`config.mk`:
```
export PLATFORM = ihp-sg13g2
export DESIGN_NAME = fetch_unit
export DESIGN_NICKNAME = d
export VERILOG_FILES = /design/src/rtl/fetch_pkg.sv /design/src/rtl/fetch_fifo.sv /design/src/rtl/fetch_unit.sv
export SDC_FILE = /design/constraint.sdc
export NUM_CORES = 1
export LEC_CHECK = 0
export BUFFER_PORTS_ARGS = -buffer_cell sg13g2_buf_2
export CORE_MARGIN = 17
export CORE_UTILIZATION = 55
export CTS_CLUSTER_SIZE = 6
export DETAILED_ROUTE_END_ITERATION = 10
export GPL_ROUTABILITY_DRIVEN = 0
export PLACE_DENSITY_LB_ADDON = 0.05
export SKIP_CTS_REPAIR_TIMING = 1
export SLEW_MARGIN = 20
export SYNTH_ARGS = -nofsm -noshare
export SYNTH_HDL_FRONTEND = slang
export SYNTH_HIERARCHICAL = 1
export SYNTH_SLANG_ARGS = --single-unit
```
`constraint.sdc`:
```
create_clock -name clock -period 7.34 [get_ports clock]
set_input_delay 0.734 -clock clock [delete_from_list [all_inputs] [get_ports clock]]
set_output_delay 0.734 -clock clock [all_outputs]
set_load 0.01 [all_outputs]
```
`src/rtl/fetch_pkg.sv`:
```
// Shared definitions for the instruction-fetch front end: opcodes, field
// positions, the fetch state encoding and the halt marker word.
package fetch_pkg;

  localparam logic [5:0] OP_ADDU  = 6'd1;
  localparam logic [5:0] OP_BEQ   = 6'd2;
  localparam logic [5:0] OP_LW    = 6'd3;
  localparam logic [5:0] OP_MUL   = 6'd4;
  localparam logic [5:0] OP_ADDIU = 6'd5;
  localparam logic [5:0] OP_J     = 6'd7;

  localparam int OP_MSB  = 31;
  localparam int OP_LSB  = 26;
  localparam int RS_MSB  = 25;
  localparam int RS_LSB  = 21;
  localparam int RT_MSB  = 20;
  localparam int RT_LSB  = 16;
  localparam int RD_MSB  = 15;
  localparam int RD_LSB  = 11;
  localparam int IMM_MSB = 15;
  localparam int IMM_LSB = 0;

  localparam logic [31:0] HALT_WORD = 32'h0000_0000;

  typedef enum logic [1:0] {
    IDLE = 2'd0,
    RUN  = 2'd1,
    HALT = 2'd2
  } state_t;

  function automatic logic [5:0] opcode(input logic [31:0] word);
    return word[OP_MSB:OP_LSB];
  endfunction

endpackage

```
`src/rtl/fetch_fifo.sv`:
```
// Small circular prefetch queue with wrap-around pointers and an occupancy
// count; flush empties it in one cycle, push+pop on a full queue is legal.
module fetch_fifo #(
  parameter int DEPTH = 2,
  parameter int WIDTH = 37
) (
  input  logic                           clock,
  input  logic                           reset_n,
  input  logic                           push,
  input  logic                           pop,
  input  logic                           flush,
  input  logic [WIDTH-1:0]               push_data,
  output logic [WIDTH-1:0]               head_data,
  output logic                           full,
  output logic                           empty,
  output logic [$clog2(DEPTH+1)-1:0]     count
);

  localparam int PTR_W = (DEPTH > 1) ? $clog2(DEPTH) : 1;
  localparam int CNT_W = $clog2(DEPTH+1);

  logic [WIDTH-1:0] mem [DEPTH];
  logic [PTR_W-1:0] rd_ptr;
  logic [PTR_W-1:0] wr_ptr;

  function automatic logic [PTR_W-1:0] next_ptr(input logic [PTR_W-1:0] ptr);
    return (ptr == PTR_W'(DEPTH-1)) ? '0 : ptr + 1'b1;
  endfunction

  always_ff @(posedge clock or negedge reset_n) begin
    if (!reset_n) begin
      rd_ptr <= '0;
      wr_ptr <= '0;
      count  <= '0;
    end else if (flush) begin
      rd_ptr <= '0;
      wr_ptr <= '0;
      count  <= '0;
    end else begin
      if (push) wr_ptr <= next_ptr(wr_ptr);
      if (pop)  rd_ptr <= next_ptr(rd_ptr);
      case ({push, pop})
        2'b10:   count <= count + 1'b1;
        2'b01:   count <= count - 1'b1;
        default: count <= count;
      endcase
    end
  end

  // Storage needs no reset; the count alone decides what is valid.
  always_ff @(posedge clock) begin
    if (push && !flush) mem[wr_ptr] <= push_data;
  end

  assign head_data = mem[rd_ptr];
  assign full      = (count == CNT_W'(DEPTH));
  assign empty     = (count == '0);

endmodule

```
`src/rtl/fetch_unit.sv`:
```
// Instruction-fetch front end: PC, loadable imem, 2-entry prefetch queue and
// redirect handling. Optional jump predecode under FETCH_JUMP_PREDECODE_EN.
module fetch_unit
  import fetch_pkg::*;
#(
  parameter int IMEM_DEPTH = 32,
  parameter int PC_W       = 5,
  parameter int DATA_W     = 32,
  parameter int FIFO_DEPTH = 2
) (
  input  logic              clock,
  input  logic              reset_n,
  input  logic              start,
  input  logic              load_en,
  input  logic [PC_W-1:0]   load_addr,
  input  logic [DATA_W-1:0] load_data,
  input  logic              redirect_valid,
  input  logic [PC_W-1:0]   redirect_pc,
  output logic              inst_valid,
  input  logic              inst_ready,
  output logic [DATA_W-1:0] inst_data,
  output logic [PC_W-1:0]   inst_pc,
  output logic              halted
);

  localparam int ENTRY_W = DATA_W + PC_W;
  localparam int CNT_W   = $clog2(FIFO_DEPTH+1);

  state_t              state;
  state_t              state_next;
  logic [PC_W-1:0]     pc;
  logic [PC_W-1:0]     pc_next;
  logic [DATA_W-1:0]   imem [IMEM_DEPTH];
  logic [PC_W-1:0]     fetch_addr;
  logic [DATA_W-1:0]   fetch_word;
  logic                fetch_en;
  logic                push;
  logic                pop;
  logic                flush;
  logic                slot_free;
  logic                full;
  logic                empty;
  logic [CNT_W-1:0]    count;
  logic [ENTRY_W-1:0]  head;

  // A start pulse fetches address 0 in the same cycle so the first
  // instruction is visible to decode one cycle later.
  assign fetch_addr = (state == RUN) ? pc : '0;
  assign fetch_word = imem[fetch_addr];
  assign pop        = inst_valid && inst_ready;
  assign slot_free  = !full || pop;

  always_ff @(posedge clock) begin
    if (state == IDLE && load_en) imem[load_addr] <= load_data;
  end

  always_ff @(posedge clock or negedge reset_n) begin
    if (!reset_n) begin
      state <= IDLE;
      pc    <= '0;
    end else begin
      state <= state_next;
      pc    <= pc_next;
    end
  end

  always_comb begin
    state_next = state;
    pc_next    = pc;
    fetch_en   = 1'b0;
    flush      = 1'b0;
    push       = 1'b0;
    case (state)
      IDLE: begin
        if (start) begin
          state_next = RUN;
          pc_next    = '0;
          fetch_en   = 1'b1;
        end
      end
      RUN: begin
        if (redirect_valid) begin
          flush   = 1'b1;
          pc_next = redirect_pc;
        end else begin
          fetch_en = 1'b1;
        end
      end
      HALT: begin
        if (redirect_valid) begin
          state_next = RUN;
          flush      = 1'b1;
          pc_next    = redirect_pc;
        end else if (start) begin
          state_next = RUN;
          pc_next    = '0;
          fetch_en   = 1'b1;
        end
      end
      default: state_next = IDLE;
    endcase

    if (fetch_en && slot_free) begin
      if (fetch_word == HALT_WORD) begin
        state_next = HALT;
        pc_next    = fetch_addr;
`ifdef FETCH_JUMP_PREDECODE_EN
      end else if (opcode(fetch_word) == OP_J) begin
        pc_next = fetch_word[PC_W-1:0];
`endif
      end else begin
        push    = 1'b1;
        pc_next = fetch_addr + 1'b1;
      end
    end
  end

  fetch_fifo #(
    .DEPTH (FIFO_DEPTH),
    .WIDTH (ENTRY_W)
  ) u_fifo (
    .clock     (clock),
    .reset_n   (reset_n),
    .push      (push),
    .pop       (pop),
    .flush     (flush),
    .push_data ({fetch_word, fetch_addr}),
    .head_data (head),
    .full      (full),
    .empty     (empty),
    .count     (count)
  );

  assign inst_valid = (count != '0);
  assign inst_data  = empty ? '0 : head[ENTRY_W-1:PC_W];
  assign inst_pc    = empty ? '0 : head[PC_W-1:0];
  assign halted     = (state == HALT);

endmodule

```
==> results.py <==
metrics = {
    "outcome": {
        "outcome": "finished with violations",
        "violations": "max-fanout violations",
    },
    "drt": {
        "ant_nets": 0,
        "via_per_inst": 6.49,
        "num_vias": 38828,
        "drtPass1Iterations": 5,
        "finalWirelength_um": 257000,
        "drc": 0,
        "drt_iter0_drc": 2793,
        "wl_per_cell_um": 43.0,
    },
    "min_path": {
        "hp-start": "imem[12][14]",
        "min-delay-path-class": "reg2reg",
        "whs_endpoint": "imem[12][14]",
        "hold_path_depth": 2,
    },
    "worst_setup_path": {
        "r2r_cells": 19,
        "worstPathMaxFanout": 8,
        "cp-start-kind": "flop",
        "cpMostUsedCell": "buf_1",
        "crit_required_ps": 7640,
        "crit_chain": "buf_1, nor2b_2, buf_2, buf_1, buf_1, buf_1, buf_1, a22oi_1, o21ai_1, a221oi_1, nor3_1, a22oi_1, or4_1, nor2_2, nor2_1, nand3b_1, buf_1, buf_1, mux2_1",
        "rrSetupSlack_ps": 2370,
        "path_class": "reg2reg",
        "critPathBufInv": 8,
        "end_kind": "flop",
        "slowest_stage": "a22oi_1",
        "critPathTopFamily": "buffers and inverters",
        "slowest_delay_ps": 450,
        "regToRegStartpoint": "state[0]",
        "r2r_end": "u_fifo/mem[1][27]",
        "cp.arrival_ps": 5270,
    },
    "placement": {
        "hpwl_um": 193000,
        "placed_area_mm2": 0.106,
        "place.port_buffers": 86,
        "place_ws_ps": 2510,
    },
    "pwr": {
        "p_int_mw": 14.9,
        "power.switching_mw": 5.17,
        "combinationalPowerShare_pct": 21.8,
        "switching_share_pct": 25.7,
        "ir_drop_uv": 5990,
        "clkPwrFrac_pct": 34.3,
        "share_seq_of_total_power_pct": 43.9,
        "p_leak_nw": 4720,
        "cellPowerDensity_mw_per_mm2": 171,
    },
    "sta": {
        "finalCriticalPeriod_ps": 4970,
        "setup_viol": 0,
        "layout_setup_ws_ps": 2370,
        "timing.setup.tns_ps": 0,
        "clock_skew_ps": 12.4,
        "min_period_over_period_pct": 67.7,
        "max_freq_ghz": 0.201,
        "slew_viol_final": 0,
        "slew-limit-headroom_pct": 63.5,
        "rsz0062_at_grt": "no",
        "final_hold_viol_count": 0,
        "drv_fanout": 2,
        "max_slew.worst_pin.slew_ps": 914,
    },
    "floorplanning": {
        "die_y_um": 460,
        "nWellTaps": 0,
        "io_pins": 87,
        "rows": 112,
        "design.core.area_mm2": 0.180,
        "fp.dieArea_mm2": 0.212,
        "die_w_um": 460,
        "initial_utilization_pct": 55.4,
    },
    "global_routing": {
        "grt_usage_pct": 15.4,
        "grt_pass1_wl_um": 358000,
        "antenna_found_initial": 2,
        "grt_pass1_vias": 39995,
        "grt_max_degree": 17,
        "gr-total-overflow": 0,
    },
    "synth": {
        "ys_warn_count": 4,
        "seq_area_frac_synth_pct": 54.4,
        "synth_ff_type": "dfrbpq_1",
        "synthesis.instances": 4480,
        "yosysUniqueCellTypes": 41,
        "syn_avg_cell_area_um2": 22.3,
        "syn_area_mm2": 0.0998,
        "synth_seq_cells": 1109,
    },
    "layout": {
        "multiInputGateArea_mm2": 0.0387,
        "fill_cells": 8323,
        "drive_gt1_share_pct": 5.97,
        "final_core_util_pct": 65.2,
        "finalNetCount": 6021,
        "seq_area_mm2": 0.0543,
        "area_growth_pct": 17.6,
        "stdcell_area_mm2": 0.117,
    },
    "clock_network": {
        "cts.sinks": 1109,
        "cts_tree": "built",
        "clockBufferDepth": 4,
        "root_buffer": "buf_16",
        "cts_max_level": 5,
        "clock_latency_ps": 420,
        "cts_buffers": 234,
        "path_clk_slew_ps": 20,
    },
    "job": {
        "cap_violations": 0,
    },
}
## Yosys cell counts, types with 26 or more instances
cell type	number	area [um^2]
nand3_1	41	372
nor2b_1	62	562
nor3_1	50	454
or2_1	64	581
mux2_1	1277	23200
inv_1	59	321
buf_1	289	2100
buf_4	75	1090
buf_2	36	327
and2_1	48	435
a22oi_1	122	1320
nand3b_1	34	432
a21o_1	37	470
nor2_1	116	842
dfrbpq_1	1109	54300
a21oi_1	182	1650
nand2b_1	113	1030
o21ai_1	287	2600
buf_8	96	2260
nand2_1	133	965
mux4_1	26	991
a221oi_1	129	1870
## area by class of cell
cell class              instances  area share (%)
clock inverters                 1         0.00464
flip-flops and latches       1109            46.3
tie cells                    1098            6.79
clock buffers                 241            9.32
repair buffers                670            4.28
diodes                          2         0.00928
multi-input cells            2793            33.0
inverters                      67           0.342
## routing by layer
metal   global-route usage [%]  wire length, um
Metal2                    33.3           117000
Metal5                   0.157             1020
Metal4                   0.578            10500
Metal3                    28.1           128000
## metrics by stage
| step | hold WS [ps] | power [mW] | cells |
|---|---|---|---|
| 4_1_cts | 305 | 20.0 | 5979 |
| 2_1_floorplan | 280 | 11.9 | 5576 |
| 6_report | 301 | 20.1 | 5981 |
| 5_1_grt | 319 | 20.6 | 5981 |
| 3_3_place_gp | 292 | 13.1 | 5737 |
| 3_5_place_dp | 296 | 13.1 | 5737 |
## cells in the final DEF, fill, tap and decap left out, types with 116 or more instances in the layout
cell type	count
mux2_1	1277
a21oi_1	182
nand2_1	133
buf_16	241
a221oi_1	129
tiehi	1098
dfrbpq_1	1109
o21ai_1	287
nor2_1	116
a22oi_1	122
buf_1	581
## worst max path at each step
stage | from | end | slack, ps | cells after the start
CTS | state[0] | u_fifo/mem[1][8] | 2510 | 19
global placement | state[0] | u_fifo/mem[1][8] | 2610 | 19
floorplan | state[1] | u_fifo/mem[1][15] | 4990 | 20
finish | state[0] | u_fifo/mem[1][27] | 2370 | 19
detailed placement | state[0] | u_fifo/mem[1][27] | 2510 | 19
global route | state[0] | u_fifo/mem[1][9] | 2180 | 19
## flip-flops by register name (all words and copies together) (netlist names)
signal,cells
u_fifo/wr_ptr,1
state,2
pc,5
u_fifo/count,2
u_fifo/mem,74
u_fifo/rd_ptr,1
imem,1024
## logic make-up after synthesis
kind of cell / after synthesis / share of synthesized area [%]
simple gates: 726 / 6.51
xor+xnor: 4 / 0.0582
flops: 1109 / 54.4
buf+inv: 576 / 6.78
mux: 1303 / 24.2
compound gates: 760 / 7.98
other cells: 2 / 0.0145
## power groups by stage
| stage | logic [mW] | registers, mW | clock network (mW) |
|---|---|---|---|
| 2_1_floorplan | 3.11 | 8.81 | 0 |
| 3_3_place_gp | 4.25 | 8.88 | 0 |
| 3_5_place_dp | 4.26 | 8.89 | 0 |
| 4_1_cts | 4.28 | 8.83 | 6.87 |
| 5_1_grt | 4.65 | 8.85 | 7.11 |
| 6_report | 4.39 | 8.82 | 6.89 |
## worst register-to-register path, stage by stage (launching register included)
cell	delay [ps]
dfrbpq_1	260
buf_1	210
nor2b_2	390
buf_2	240
buf_1	170
buf_1	250
buf_1	310
buf_1	250
a22oi_1	100
o21ai_1	160
a221oi_1	200
nor3_1	400
a22oi_1	450
or4_1	380
nor2_2	140
nor2_1	140
nand3b_1	90
buf_1	220
buf_1	270
mux2_1	210
(Power assumes the default switching activity.)
